File: src/rtl/pupil_pkg.sv
// Shared types for the pupil scan scheduler: FSM states,
// coordinate widths and default image geometry.
package pupil_pkg;

  localparam int X_W = 10;
  localparam int Y_W = 9;

  localparam int IMG_W_DEF = 512;
  localparam int IMG_H_DEF = 384;

  typedef enum logic [2:0] {
    IDLE,
    ISSUE,
    WAIT,
    UPDATE,
    DONE
  } state_t;

endpackage

File: src/rtl/roi_raster_counter.sv
// Raster walker over a latched ROI: load bounds, step by STEP, flag last.
// Ports: clk/rst_n, load+bounds, step, x/y position, last position flag.
module roi_raster_counter
  import pupil_pkg::*;
#(
  parameter int STEP = 1
) (
  input  logic           clk,
  input  logic           rst_n,
  input  logic           load,
  input  logic           step,
  input  logic [X_W-1:0] xmin,
  input  logic [X_W-1:0] xmax,
  input  logic [Y_W-1:0] ymin,
  input  logic [Y_W-1:0] ymax,
  output logic [X_W-1:0] x,
  output logic [Y_W-1:0] y,
  output logic           last
);

  localparam logic [X_W:0] X_STEP = STEP[X_W:0];
  localparam logic [Y_W:0] Y_STEP = STEP[Y_W:0];

  logic [X_W-1:0] x_lo;
  logic [X_W-1:0] x_hi;
  logic [Y_W-1:0] y_hi;
  logic [X_W:0]   x_nxt;
  logic [Y_W:0]   y_nxt;
  logic           x_end;
  logic           y_end;

  // one extra bit so the sum never wraps at the image edge
  assign x_nxt = {1'b0, x} + X_STEP;
  assign y_nxt = {1'b0, y} + Y_STEP;
  assign x_end = x_nxt > {1'b0, x_hi};
  assign y_end = y_nxt > {1'b0, y_hi};
  assign last  = x_end & y_end;

  always_ff @(posedge clk or negedge rst_n) begin
    if (!rst_n) begin
      x_lo <= '0;
      x_hi <= '0;
      y_hi <= '0;
      x    <= '0;
      y    <= '0;
    end else if (load) begin
      x_lo <= xmin;
      x_hi <= xmax;
      y_hi <= ymax;
      x    <= xmin;
      y    <= ymin;
    end else if (step && !last) begin
      if (!x_end) begin
        x <= x_nxt[X_W-1:0];
      end else begin
        x <= x_lo;
        y <= y_nxt[Y_W-1:0];
      end
    end
  end

  logic unused;
  assign unused = ^ymin[0];

endmodule

File: src/rtl/pupil_scan_scheduler.sv
// Scans an ROI with a correlator, keeps the argmax and reports it.
// Ports: frame start + ROI in, corr start/done handshake, result out,
// busy, drop counter. Optional macro SCAN_TIMEOUT_EN adds oTimeout.
module pupil_scan_scheduler
  import pupil_pkg::*;
#(
  parameter int IMG_W   = IMG_W_DEF,
  parameter int IMG_H   = IMG_H_DEF,
  parameter int CORR_W  = 16,
  parameter int STEP    = 1,
  parameter int TIMEOUT = 1023
) (
  input  logic              iCLK,
  input  logic              iRST_N,
  input  logic              iFrameDone,
  input  logic [X_W-1:0]    iXmin,
  input  logic [X_W-1:0]    iXmax,
  input  logic [Y_W-1:0]    iYmin,
  input  logic [Y_W-1:0]    iYmax,
  output logic              oCorrStart,
  output logic [X_W-1:0]    oX,
  output logic [Y_W-1:0]    oY,
  input  logic              iCorrDone,
  input  logic [CORR_W-1:0] iCorrValue,
  output logic [X_W-1:0]    oXresult,
  output logic [Y_W-1:0]    oYresult,
  output logic [CORR_W-1:0] oBestCorr,
  output logic              oResultValid,
  output logic              oBusy,
  output logic [7:0]        oDropCnt
`ifdef SCAN_TIMEOUT_EN
  ,
  output logic              oTimeout
`endif
);

  localparam logic [X_W-1:0] X_TOP = X_W'(IMG_W - 1);
  localparam logic [Y_W-1:0] Y_TOP = Y_W'(IMG_H - 1);

  state_t state;
  state_t nxt;

  logic [X_W-1:0]    x_lo;
  logic [X_W-1:0]    x_hi;
  logic [Y_W-1:0]    y_lo;
  logic [Y_W-1:0]    y_hi;
  logic              roi_ok;
  logic              ld;
  logic              stp;
  logic              last;
  logic              first;
  logic [CORR_W-1:0] corr_q;
  logic [CORR_W-1:0] best;
  logic [X_W-1:0]    best_x;
  logic [Y_W-1:0]    best_y;

  assign x_lo = (iXmin > X_TOP) ? X_TOP : iXmin;
  assign x_hi = (iXmax > X_TOP) ? X_TOP : iXmax;
  assign y_lo = (iYmin > Y_TOP) ? Y_TOP : iYmin;
  assign y_hi = (iYmax > Y_TOP) ? Y_TOP : iYmax;

  assign roi_ok = (x_lo <= x_hi) && (y_lo <= y_hi);

  assign oCorrStart = (state == ISSUE);
  assign oBusy      = (state != IDLE);

`ifdef SCAN_TIMEOUT_EN
  localparam int TW = $clog2(TIMEOUT + 1);

  logic [TW-1:0] wait_cnt;
  logic          tmo;

  assign tmo = (state == WAIT) && !iCorrDone &&
               (wait_cnt == TW'(TIMEOUT - 1));

  always_ff @(posedge iCLK or negedge iRST_N) begin
    if (!iRST_N) begin
      wait_cnt <= '0;
      oTimeout <= 1'b0;
    end else begin
      wait_cnt <= (state == WAIT) ? wait_cnt + 1'b1 : '0;
      if (ld)
        oTimeout <= 1'b0;
      else if (tmo)
        oTimeout <= 1'b1;
    end
  end
`else
  logic tmo;
  assign tmo = 1'b0;
`endif

  always_comb begin
    nxt = state;
    ld  = 1'b0;
    stp = 1'b0;
    unique case (state)
      IDLE: begin
        if (iFrameDone) begin
          ld  = 1'b1;
          nxt = roi_ok ? ISSUE : DONE;
        end
      end
      ISSUE:  nxt = WAIT;
      WAIT: begin
        if (iCorrDone || tmo)
          nxt = UPDATE;
      end
      UPDATE: begin
        stp = 1'b1;
        nxt = last ? DONE : ISSUE;
      end
      DONE:    nxt = IDLE;
      default: nxt = IDLE;
    endcase
  end

  always_ff @(posedge iCLK or negedge iRST_N) begin
    if (!iRST_N) begin
      state        <= IDLE;
      first        <= 1'b0;
      corr_q       <= '0;
      best         <= '0;
      best_x       <= '0;
      best_y       <= '0;
      oXresult     <= '0;
      oYresult     <= '0;
      oBestCorr    <= '0;
      oResultValid <= 1'b0;
      oDropCnt     <= '0;
    end else begin
      state        <= nxt;
      oResultValid <= 1'b0;
      if (iFrameDone && state != IDLE && oDropCnt != 8'hFF)
        oDropCnt <= oDropCnt + 8'd1;
      // an empty ROI reports its own corner with score 0
      if (ld) begin
        first  <= 1'b1;
        best   <= '0;
        best_x <= x_lo;
        best_y <= y_lo;
      end
      if (state == WAIT && iCorrDone)
        corr_q <= iCorrValue;
      else if (tmo)
        corr_q <= '0;
      // strict compare keeps the earliest raster position on ties
      if (state == UPDATE) begin
        first <= 1'b0;
        if (first || corr_q > best) begin
          best   <= corr_q;
          best_x <= oX;
          best_y <= oY;
        end
      end
      if (state == DONE) begin
        oXresult     <= best_x;
        oYresult     <= best_y;
        oBestCorr    <= best;
        oResultValid <= 1'b1;
      end
    end
  end

  roi_raster_counter #(
    .STEP (STEP)
  ) u_raster (
    .clk   (iCLK),
    .rst_n (iRST_N),
    .load  (ld),
    .step  (stp),
    .xmin  (x_lo),
    .xmax  (x_hi),
    .ymin  (y_lo),
    .ymax  (y_hi),
    .x     (oX),
    .y     (oY),
    .last  (last)
  );

endmodule

File: config.mk
export PLATFORM = asap7
export DESIGN_NAME = pupil_scan_scheduler
export DESIGN_NICKNAME = d
export VERILOG_FILES = /design/src/rtl/pupil_pkg.sv /design/src/rtl/roi_raster_counter.sv /design/src/rtl/pupil_scan_scheduler.sv
export SDC_FILE = /design/constraint.sdc
export NUM_CORES = 1
export LEC_CHECK = 0
export BUFFER_PORTS_ARGS = -buffer_cell BUFx4_ASAP7_75t_R
export CAP_MARGIN = 20
export CORE_MARGIN = 1.2
export CORE_UTILIZATION = 54
export CORNER = WC
export DETAILED_ROUTE_END_ITERATION = 7
export GPL_TIMING_DRIVEN = 0
export MAX_ROUTING_LAYER = M5
export PLACE_DENSITY = 0.89
export SLEW_MARGIN = 15
export SYNTH_ARGS = -nofsm -noshare
export SYNTH_HDL_FRONTEND = slang
export SYNTH_HIERARCHICAL = 1
export SYNTH_MINIMUM_KEEP_SIZE = 0
export SYNTH_SLANG_ARGS = --single-unit
export TNS_END_PERCENT = 30
File: constraint.sdc
# times in ps, capacitances in fF
create_clock -name iCLK -period 780 [get_ports iCLK]
set_input_delay 117 -clock iCLK [delete_from_list [all_inputs] [get_ports iCLK]]
set_output_delay 117 -clock iCLK [all_outputs]
set_load 0.5 [all_outputs]
Yosys cells after proc, flatten, opt, wreduce, memory -nomap -nowiden
Index checks and enable logic that the tools add are counted.

storage, ports and cells
  register bits = 147
  bits of input ports = 58
  logic and storage cells = 81

operators by class
  $add $sub $neg = 3
  $lt $le $gt $ge = 9
  equality and inequality tests = 7
  multiplexer cells = 31
  bitwise operators = 1
  reductions and logical operators = 14

operators with widths
  operator               number
  $mux 10                8
  $mux 9                 8
  $mux 16                4
  $gt 10x9->1 const B    2
  $gt 9x9->1 const B     2
  $gt 16x16->1           1
  $mux 3                 4
  $pmux 3 s4             1
  $add 10x1->11 const B  1
  $gt 11x10->1           1
  $add 9x1->10 const B   1
  $gt 10x9->1            1
  $le 10x10->1           1
  $le 9x9->1             1
  $add 8x1->8 const B    1
  $ne 8x8->1 const B     1
  $eq 3x2->1 const B     2
  $mux 1                 6
  $reduce_bool 2->1      3
  $logic_and 1x1->1      5
  $ne 2x2->1 const B     2
  $reduce_and 2->1       2
  $eq 3x1->1 const B     1
  $eq 3x3->1 const B     1
  5 further kinds        5

Longest topological paths before layout
Gate-level depths: netlist (run 1).

  depth in word-level cells = 7
  gate-level depth with buffers = 16

Cells and area by module
The synthesis (run 1) kept the hierarchy.

by module, submodules not included
  module                times used  cells an instance  area each (µm²)  seq. area each (µm²)
  pupil_scan_scheduler  1           652                89.244           37.529
  roi_raster_counter    1           407                52.896           18.196

Worst setup path before layout (run 1)
No wires, ideal clock.

  path kind = register to register
  start = reg u_raster.x[3]
  end = reg state[2]
  data arrival time = 718.7 ps
  slack = 28.0 ps
  cell stages (with the launch flop) = 17
  clock period less this slack = 752.0 ps
  cells stage by stage = DFFASRHQNx1 BUFx6f OR5x1 BUFx6f OR3x2 OR2x6 MAJx2 AND3x2 OA211x2 AO21x2 BUFx6f OR2x2 INVx1 AOI21x1 NAND2x1 OA211x2 BUFx2

on the way
  cells in the longest elaborated chain, start to end = 5

RTL lines
  what                    line                         source
  from (decl)             roi_raster_counter.sv:16     output logic [X_W-1:0] x,
  from (signal assigned)  roi_raster_counter.sv:50     x <= xmin;
  from (signal assigned)  roi_raster_counter.sv:54     x <= x_nxt[X_W-1:0];
  from (signal assigned)  roi_raster_counter.sv:56     x <= x_lo;
  $add 10x1->11           roi_raster_counter.sv:33     assign x_nxt = {1'b0, x} + X_STEP;
  $gt 11x10->1            roi_raster_counter.sv:35     assign x_end = x_nxt > {1'b0, x_hi};
  $and 1x1->1             roi_raster_counter.sv:37     assign last = x_end & y_end;
  via last                pupil_scan_scheduler.sv:50   logic last;
  $mux 3                  pupil_scan_scheduler.sv:111  nxt = last ? DONE : ISSUE;
  $pmux 3 s4              pupil_scan_scheduler.sv:97   unique case (state)
  to (signal assigned)    pupil_scan_scheduler.sv:132  state <= nxt;
  to (decl)               pupil_scan_scheduler.sv:40   state_t state;

The timed path passes the listed nets, and every way through them passes these cells.
A chain may end at the register's enable or synchronous reset.

Final worst setup path (run 1)
  start = reg u_raster.x[0]
  end = reg state[2]

The elaborated chain is that of the path after synthesis.

==> results of run 1 <==
==> where the power goes <==
part	internal [mW]	switching, mW
logic	0.380	0.331
clock network	0.0868	0.0790
registers	0.301	0.0775
total	0.768	0.487
==> per-stage QoR <==
stage	cell area (um2)	worst slack [ps]	total power [mW]
2_1_floorplan	149	28.0	0.927
3_3_place_gp	164	-13.5	1.07
3_5_place_dp	165	-18.6	1.08
4_1_cts	171	0.559	1.25
5_1_grt	171	-21.3	1.30
6_report	171	-0.741	1.26
==> final cells by class <==
class                      count  area share (%)
multi-input combinational    678            42.5
timing repair buffer         126            7.86
clock inverter                13            1.09
tie                          149            3.81
buffer                        92            4.44
inverter                     139            3.60
tap                          118            2.01
clock buffer                  19            2.17
sequential                   147            32.6
==> metal layers <==
metal | vias up | track usage, %
M6 | 0 | -
M3 | 961 | 23.3
M5 | 0 | 2.36
M7 | - | -
M2 | 5830 | 27.9
M1 | 3962 | -
M4 | 84 | 3.10
==> critical path, cell delays in order (launching register included) <==
cell,delay [ps]
DFFASRHQNx1,87
BUFx3,48
OR5x1,69
BUFx6f,38
OR3x2,64
OR2x6,47
MAJx2,43
AND3x2,30
OA211x2,59
AO21x2,50
BUFx6f,36
OR2x2,44
INVx2,20
AOI21x1,19
NAND2x1,21
OA211x2,42
BUFx2,26
==> flip-flops by register name, summed over array words and instances, names as in the netlist <==
register	flops
best	16
best_x	10
best_y	9
corr_q	16
first	1
oBestCorr	16
oDropCnt	8
oResultValid	1
oXresult	10
oYresult	9
state	3
u_raster/x	10
u_raster/x_hi	10
u_raster/x_lo	10
u_raster/y	9
u_raster/y_hi	9
==> layout by cell type (no fill, tap or decap), drive strengths merged, types with 28 or more instances in the layout <==
cell type / n
NOR2: 58
AOI211: 35
TIEHI: 147
AND2: 46
AOI21: 29
AO21: 119
AND3: 28
DFFASRHQN: 147
BUF: 237
OR2: 32
INV: 150
NAND2: 81
OA21: 66
==> how the worst max path moves through the flow <==
stage	to	slack, ps	start
after global routing	state[2]	-21	u_raster/x[0]
after floorplan	state[2]	28	u_raster/x[3]
after global placement	state[2]	-14	u_raster/x[2]
after CTS	state[2]	0.6	u_raster/x[0]
after detailed placement	state[2]	-19	u_raster/x[3]
final	state[2]	-0.7	u_raster/x[0]
==> cell families (layout without fill, tap and decap cells) <==
family / Yosys count / after routing / share of synthesized area, %
AO/OA/AOI/OAI: 325 / 325 / 26.3
XOR/XNOR: 39 / 39 / 4.44
adder cells (fa/ha/maj): 10 / 10 / 0.923
buffers and inverters: 231 / 389 / 9.60
flip-flops: 147 / 147 / 39.2
other: 3 / 149 / 0.0923
AND/OR/NAND/NOR: 304 / 304 / 19.4
==> timing repair <==
| item | in CTS | in global routing |
|---|---|---|
| setup buffers | 5 | 0 |
| hold buffers | 1 | 0 |
| pin swaps | 1 | 2 |
| endpoints found under the hold margin | 5 | 0 |
| gates resized for setup | 3 | 1 |
| endpoints found under the setup margin | 1 | 4 |
==> impl_metrics.toml, run 1 <==
[die]
fp.dieH_um = 18.6
fp.dieArea_um2 = 347
initial_core_util_pct = 55.3
io_pins = 123
die_w_um = 18.6
num_rows = 59
fp.coreArea_um2 = 257

[synthesis]
synth_area_leaders = "DFFASRHQNx1, AO21x1, NAND2x1, OA21x2, AOI211x1"
yosysMostFrequentCell = "DFFASRHQNx1"
syn_inst = 1059
synth_top_area_share_pct = 39.2
yosys.area.top_type = "DFFASRHQNx1"
syn-mean-instance-area_um2 = 0.134
yosysWarnings = 33
ys_seq_area_share_pct = 39.2
ys.flop_type = "DFFASRHQNx1"
syn_area_um2 = 142
synth.distinct_cells = 51
ys_ff_latch = 147
async_reset_ff_share_pct = 100
synth_common_cells = "DFFASRHQNx1, INVx1, AO21x1"

[route]
routedWlPerCell_um = 2.23
wl_m2_mm = 1.13
final_antenna_net_count = 0
drt_wl_total_mm = 3.30
post-route-drc-count = 0
initialDrtViolationCount = 276
vias = 10800
routed.top_layer = "M5"
drtPass1Iterations = 4
wl_m4_um = 473
detail_route.vias_per_cell = 7.32
wl_m3_mm = 1.62

[place]
place_congestion = 0.684
port_buffers = 118
dp_cells = 1443
place_hpwl_mm = 2.54

[cells_and_area]
nets = 1408
antenna_cells = 0
regArea_um2 = 55.7
fin_util_pct = 66.5
instances_no_fill = 1481
syn_to_final_growth_pct = 20.4
multiInputGateArea_um2 = 72.6
layout-drive-gt1-share_pct = 37.2
n_fill_cell = 1236

[sta]
tightestPinTransition_ps = 128
fin_setup_tns_ps = -0.741
max_slew_margin_pct = 60.1
whs_ps = 13.8
hold_violations = 0
final_max_slew_viol_count = 0
rsz0062_at_grt = "yes"
timing.fmax_mhz = 1280
setup_ws_ps = -0.741
finalCritPeriodShare_pct = 100
setup_viol = 1
finalCriticalPeriod_ps = 781
fin_worst_skew_ps = 10.5

[job]
drv_cap = 0

[pwr]
vdd_drop_max_uv = 3680
power_leakage_nw = 1730
power_density_nw_per_um2 = 7350

[global_route]
grt_pass1_wl_mm = 5.14
grt.total_usage_pct = 15.1
grt_max_degree = 59
grt_pass1_vias = 9757
grt-ovfl-total = 0

[clocking]
insertion_delay_ps = 130
h-tree-depth = 4
cts_num_sinks = 147
numCtsBuffers = 17
clockBufferDepth = 2
clkTransAtPathRegs_ps = 25
cts_root_buf = "BUFx4"
cts_tree = "done"

[critical_path]
critPathMaxFanout = 10
r2r_slack_ps = -0.7
worstReg2RegStart = "u_raster/x[0]"
r2r.worst_path.cells = 16
worstReg2RegEnd = "state[2]"
cp-end-kind = "flop"
start_kind = "flop"
critPathKind = "reg2reg"
crit_arrival_ps = 878
cp.required_ps = 877

[status]
failed_checks = "negative setup slack"
status = "complete, but fails checks"

[min_path]
hold_path.class = "in2async"
No activity file was read; power rests on OpenSTA's default activity.
==> run 2: changes to the inputs <==
- CORE_MARGIN: 1.2 -> 0.5
- SYNTH_HIERARCHICAL: 1 -> default
- SYNTH_MINIMUM_KEEP_SIZE: 0 -> default
==> run 2 against run 1 <==
The flow now finishes without violations. Global-route usage rose by 1.9 points. Cell count fell by 7.8%. Clock-buffer cell count fell by 1. Clock skew fell by 2.1 ps. Synthesized cell count fell by 9.9%. Register-to-register slack improved by 31 ps. Clock power fell by 2%. Critical endpoint is now u_raster.y[2].
==> impl_metrics.toml, run 2 <==
[status]
status = "complete, no violations"

[place]
placed_cell_area_um2 = 155
dp_cells = 1333
pre_cts_ws_ps = 53.1
place_hpwl_mm = 2.25
place_congestion = 0.669
port_buffers = 119

[pwr]
power_density_nw_per_um2 = 7020
power.internal_mw = 0.689
finalPower_mw = 1.13
p_seq_share_pct = 32.0
power_leakage_nw = 1590
p_clk_share_pct = 14.4
switching_power_mw = 0.440
vdd_drop_max_uv = 3320
sw_frac_of_total_pct = 38.9
combPwrFrac_pct = 53.7

[cells_and_area]
fin_area_um2 = 161
reg.largest.list = "best (16), corr_q (16), oBestCorr (16)"
final_cell_mix = "DFFASRHQNx1, TIEHIx1, INVx1"
instances_no_fill = 1366
nets = 1297
fin_util_pct = 67.2
n_fill_cell = 1125
antenna_cells = 0
syn_to_final_growth_pct = 21.9
layout-drive-gt1-share_pct = 31.2

[global_route]
grt-ovfl-total = 0
grt_max_degree = 58
grt.total_usage_pct = 17.0
grt_pass1_vias = 9358
grt_pass1_wl_mm = 4.68

[synthesis]
async_reset_ff_share_pct = 100
yosysWarnings = 1
ys_ff_latch = 145
syn_area_um2 = 132
syn_inst = 954
ys.flop_type = "DFFASRHQNx1"
synth.distinct_cells = 43
yosys.area.top_type = "DFFASRHQNx1"
ys_seq_area_share_pct = 41.6
synth_common_cells = "DFFASRHQNx1, INVx1, AO21x1"
yosysMostFrequentCell = "DFFASRHQNx1"
syn-mean-instance-area_um2 = 0.138
synth_top_area_share_pct = 41.6
synth_area_leaders = "DFFASRHQNx1, OA21x2, AO21x1, NAND2x1, INVx1"

[sta]
setup_viol = 0
final_max_slew_viol_count = 0
whs_ps = 18.0
timing.fmax_mhz = 1330
fin_worst_skew_ps = 8.42
tightestPinTransition_ps = 144
rsz0062_at_grt = "no"
fin_setup_tns_ps = 0
setup_ws_ps = 29.9
finalCritPeriodShare_pct = 96.2
finalCriticalPeriod_ps = 750
max_slew_margin_pct = 54.9
hold_violations = 0

[die]
die_w_um = 16.6
io_pins = 123
fp.coreArea_um2 = 239
fp.dieH_um = 16.6
initial_core_util_pct = 55.1
fp.dieArea_um2 = 277
num_rows = 57

[critical_path]
slowest_delay_ps = 123
cp.required_ps = 897
start_kind = "flop"
path_cells = "BUFx2 -> OR3x1 -> AO21x1 -> OA21x2 -> AO222x2 -> AO211x2 -> OA211x2 -> AO21x1 -> BUFx6f -> OR4x1 -> AO32x1 -> BUFx3"
critPathKind = "reg2reg"
cp-end-kind = "flop"
crit_path_frequent_cell = "AO21x1"
critPathMaxFanout = 10
crit_arrival_ps = 867
critical-path-slowest-cell = "DFFASRHQNx1"

[route]
detail_route.vias_per_cell = 7.44
drt_wl_total_mm = 2.95
routedWlPerCell_um = 2.16
post-route-drc-count = 0
vias = 10200
initialDrtViolationCount = 233
drtPass1Iterations = 6
final_antenna_net_count = 0

[min_path]
hold_path.class = "in2async"

[clocking]
clockBufferDepth = 2
clkTransAtPathRegs_ps = 26
cts_root_buf = "BUFx4"
numCtsBuffers = 17
insertion_delay_ps = 126
cts_resized = 0
h-tree-depth = 4
cts_tree = "done"
cts_num_sinks = 145

[job]
drv_cap = 0
## run 2: cells by family after synthesis
logic type | Yosys count | share of synthesized area (%)
AO/OA/AOI/OAI | 314 | 27.7
AND/OR/NAND/NOR | 283 | 19.5
buffers and inverters | 181 | 7.49
flip-flops | 145 | 41.6
XOR/XNOR | 27 | 3.28
adder cells (fa/ha/maj) | 3 | 0.298
other | 1 | 0.0331
## run 2: what timing repair did
item	CTS	global route
hold endpoints to repair	0	8
hold buffers	0	1
setup buffers	0	0
## run 2: final timing paths
check                                   end  depth (start not counted)        startpoint  slack, ps
max                           u_raster.y[2]                         12     u_raster.x[0]         30
min                            oResultValid                          2            iRST_N         18
max reg2reg                   u_raster.y[2]                         12     u_raster.x[0]         30
min reg2reg                u_raster.x_lo[6]                          1  u_raster.x_lo[6]         85
max in group asynchronous     u_raster.y[1]                          4            iRST_N        584
min in group iCLK                corr_q[11]                          2    iCorrValue[11]         31
## run 2: metal layers
metal  up-vias  GRT usage [%]  routed length [um]
M2        5589           30.8                 983
M1        3725              -                   -
M3         781           27.4                1540
M6           0              -                   0
M4          74           3.03                 371
M7           -              -                   0
M5           0           2.51                  56
## run 2: layout make-up
class                      count  area (um2)  area share (%)
timing repair buffer         122        13.0            8.11
buffer                        59        4.55            2.83
tie                          145        6.34            3.94
clock inverter                14        2.73            1.69
tap                          114        3.32            2.07
multi-input combinational    627        67.1            41.7
inverter                     122        5.34            3.32
sequential                   145        55.0            34.2
clock buffer                  18        3.54            2.20
## run 2: critical path, delay by kind of cell (launching register included)
kind / cells / cell delay (ps)
AND/OR/NAND/NOR: 2 / 127
flip-flops: 1 / 123
buffers and inverters: 3 / 131
AO/OA/AOI/OAI: 7 / 355
## run 2: power groups by stage
stage               clock network [mW]  registers (mW)  logic (mW)
finish                           0.162           0.361       0.606
floorplan                            0           0.352       0.470
CTS                              0.162           0.361       0.601
detailed placement                   0           0.364       0.597
global route                     0.168           0.366       0.629
global placement                     0           0.362       0.586
==> run 3: changes to the inputs <==
- CELL_PAD_IN_SITES_DETAIL_PLACEMENT: default -> 1
- CELL_PAD_IN_SITES_GLOBAL_PLACEMENT: default -> 1
- CORE_UTILIZATION: 54 -> 43
==> run 3 against run 2 <==
Clock skew is 0.61 ps higher. Register-to-register slack got worse by 6 ps. First-iteration DRC count is 0.43% lower. Final area fell by 0.19%. Die area grew 24%. Sequential power about the same. Fmax shrank 0.84%. Clock power up 3%.
==> impl_metrics.toml, run 3 (same netlist as run 2, synthesis figures left out) <==
[sta]
final_max_slew_viol_count = 0
setup_viol = 0
rsz0062_at_grt = "no"
setup_ws_ps = 23.6
finalCritPeriodShare_pct = 97.0
fin_setup_tns_ps = 0
finalCriticalPeriod_ps = 756
tightestPinTransition_ps = 145
max_slew_margin_pct = 54.6
timing.fmax_mhz = 1320
whs_ps = 19.8
fin_worst_skew_ps = 9.02
hold_violations = 0

[route]
detail_route.vias_per_cell = 7.30
vias = 10100
drtPass1Iterations = 6
final_antenna_net_count = 0
initialDrtViolationCount = 232
drt_wl_total_mm = 3.21
post-route-drc-count = 0
routedWlPerCell_um = 2.32

[pwr]
power_density_nw_per_um2 = 7070
vdd_drop_max_uv = 2440
power_leakage_nw = 1600

[min_path]
hold_path.class = "in2async"

[critical_path]
critPathMaxFanout = 10
slowest_delay_ps = 100
cp.required_ps = 895
critPathKind = "reg2reg"
start_kind = "flop"
critical-path-slowest-cell = "DFFASRHQNx1"
cp-end-kind = "flop"
path_cells = "BUFx4f -> OR5x1 -> NAND2x1 -> AO221x1 -> AND5x1 -> AOI22x1 -> OA211x2 -> AO21x1 -> BUFx6f -> OR4x1 -> AO32x1 -> BUFx3"
crit_arrival_ps = 871

[global_route]
grt_pass1_wl_mm = 5.00
grt_pass1_vias = 9543
grt_max_degree = 54
grt-ovfl-total = 0
grt.total_usage_pct = 15.0

[cells_and_area]
reg.largest.list = "best (16), corr_q (16), oBestCorr (16)"
final_cell_mix = "DFFASRHQNx1, TIEHIx1, INVx1"
layout-drive-gt1-share_pct = 31.2
regArea_um2 = 55.0
antenna_cells = 0
n_fill_cell = 2082
nets = 1297
multiInputGateArea_um2 = 67.1
fin_util_pct = 53.3
syn_to_final_growth_pct = 21.7

[clocking]
insertion_delay_ps = 126
clkTransAtPathRegs_ps = 24
numCtsBuffers = 17
cts_root_buf = "BUFx4"
clockBufferDepth = 2
h-tree-depth = 4
cts_tree = "done"
cts_setup_buffers = 0
cts_num_sinks = 145

[die]
io_pins = 123
num_rows = 64
fp.dieArea_um2 = 343
initial_core_util_pct = 43.8
fp.coreArea_um2 = 301
fp.dieH_um = 18.5
die_w_um = 18.5

[place]
place_congestion = 0.631
place_hpwl_mm = 2.48
pre_cts_ws_ps = 45.6
port_buffers = 119

[status]
status = "complete, no violations"

[job]
drv_cap = 0
==> run 3: cell types whose count changed in the layout (fill, tap and decap cells not counted) <==
cell          delta
BUFx10           +3
BUFx16f          -1
BUFx2            +1
BUFx24           +1
BUFx8            +1
CKINVDCx5p33     -3
CKINVDCx6p67     -2
INVx4            +1
INVx6            -1
==> run 3: through the flow <==
stage	total power, mW	std cells	area (um2)
6_report	1.14	1380	161
5_1_grt	1.17	1380	161
4_1_cts	1.14	1380	161
3_5_place_dp	0.966	1347	155
3_3_place_gp	0.954	1345	154
2_1_floorplan	0.822	1098	138
==> run 3: final timing paths <==
| kind | start | to | slack (ps) | cells after the start |
|---|---|---|---|---|
| max in group asynchronous | iRST_N | u_raster.y_hi[3] | 553 | 4 |
| worst max register to register | u_raster.x[1] | u_raster.y[2] | 24 | 12 |
| worst min-delay path | iRST_N | oBestCorr[15] | 20 | 2 |
| min in group iCLK | iCorrValue[13] | corr_q[13] | 33 | 2 |
| worst max-delay path | u_raster.x[1] | u_raster.y[2] | 24 | 12 |
| worst min register to register | u_raster.x_lo[8] | u_raster.x_lo[8] | 84 | 1 |
==> run 3: area by class of cell <==
class,instances,area share [%]
plain buffers,59,2.83
clock buffers,23,2.74
clock inverters,9,0.645
inverters,122,3.32
multi-input cells,627,41.8
flip-flops and latches,145,34.2
well taps,128,2.32
tie cells,145,3.95
repair buffers,122,8.20
==> run 3: critical path: cells and delay by family, from the launching register on <==
kind,cells,cell delay [ps]
AO/OA/AOI/OAI,5,273
flip-flops,1,100
buffers and inverters,3,111
AND/OR/NAND/NOR,4,256
==> run 3: power breakdown <==
group | total, mW | internal (mW) | switching (mW)
combinational | 0.607 | 0.317 | 0.289
clock | 0.167 | 0.0958 | 0.0715
sequential | 0.361 | 0.288 | 0.0726
==> run 3: routing by layer <==
layer	share of wire (%)	wire, um	global-route usage, %	vias up
M6	0	0	-	0
M3	52	1660	24.6	639
M4	10	325	2.92	72
M1	-	-	-	3725
M7	0	0	-	-
M5	1.8	57	1.96	0
M2	36	1170	26.7	5632
==> run 3: repair_timing <==
item                       4_1_cts  5_1_grt
hold endpoints to repair         2        0
hold buffers                     1        0
gates resized for setup          0        0
setup endpoints to repair        0        0
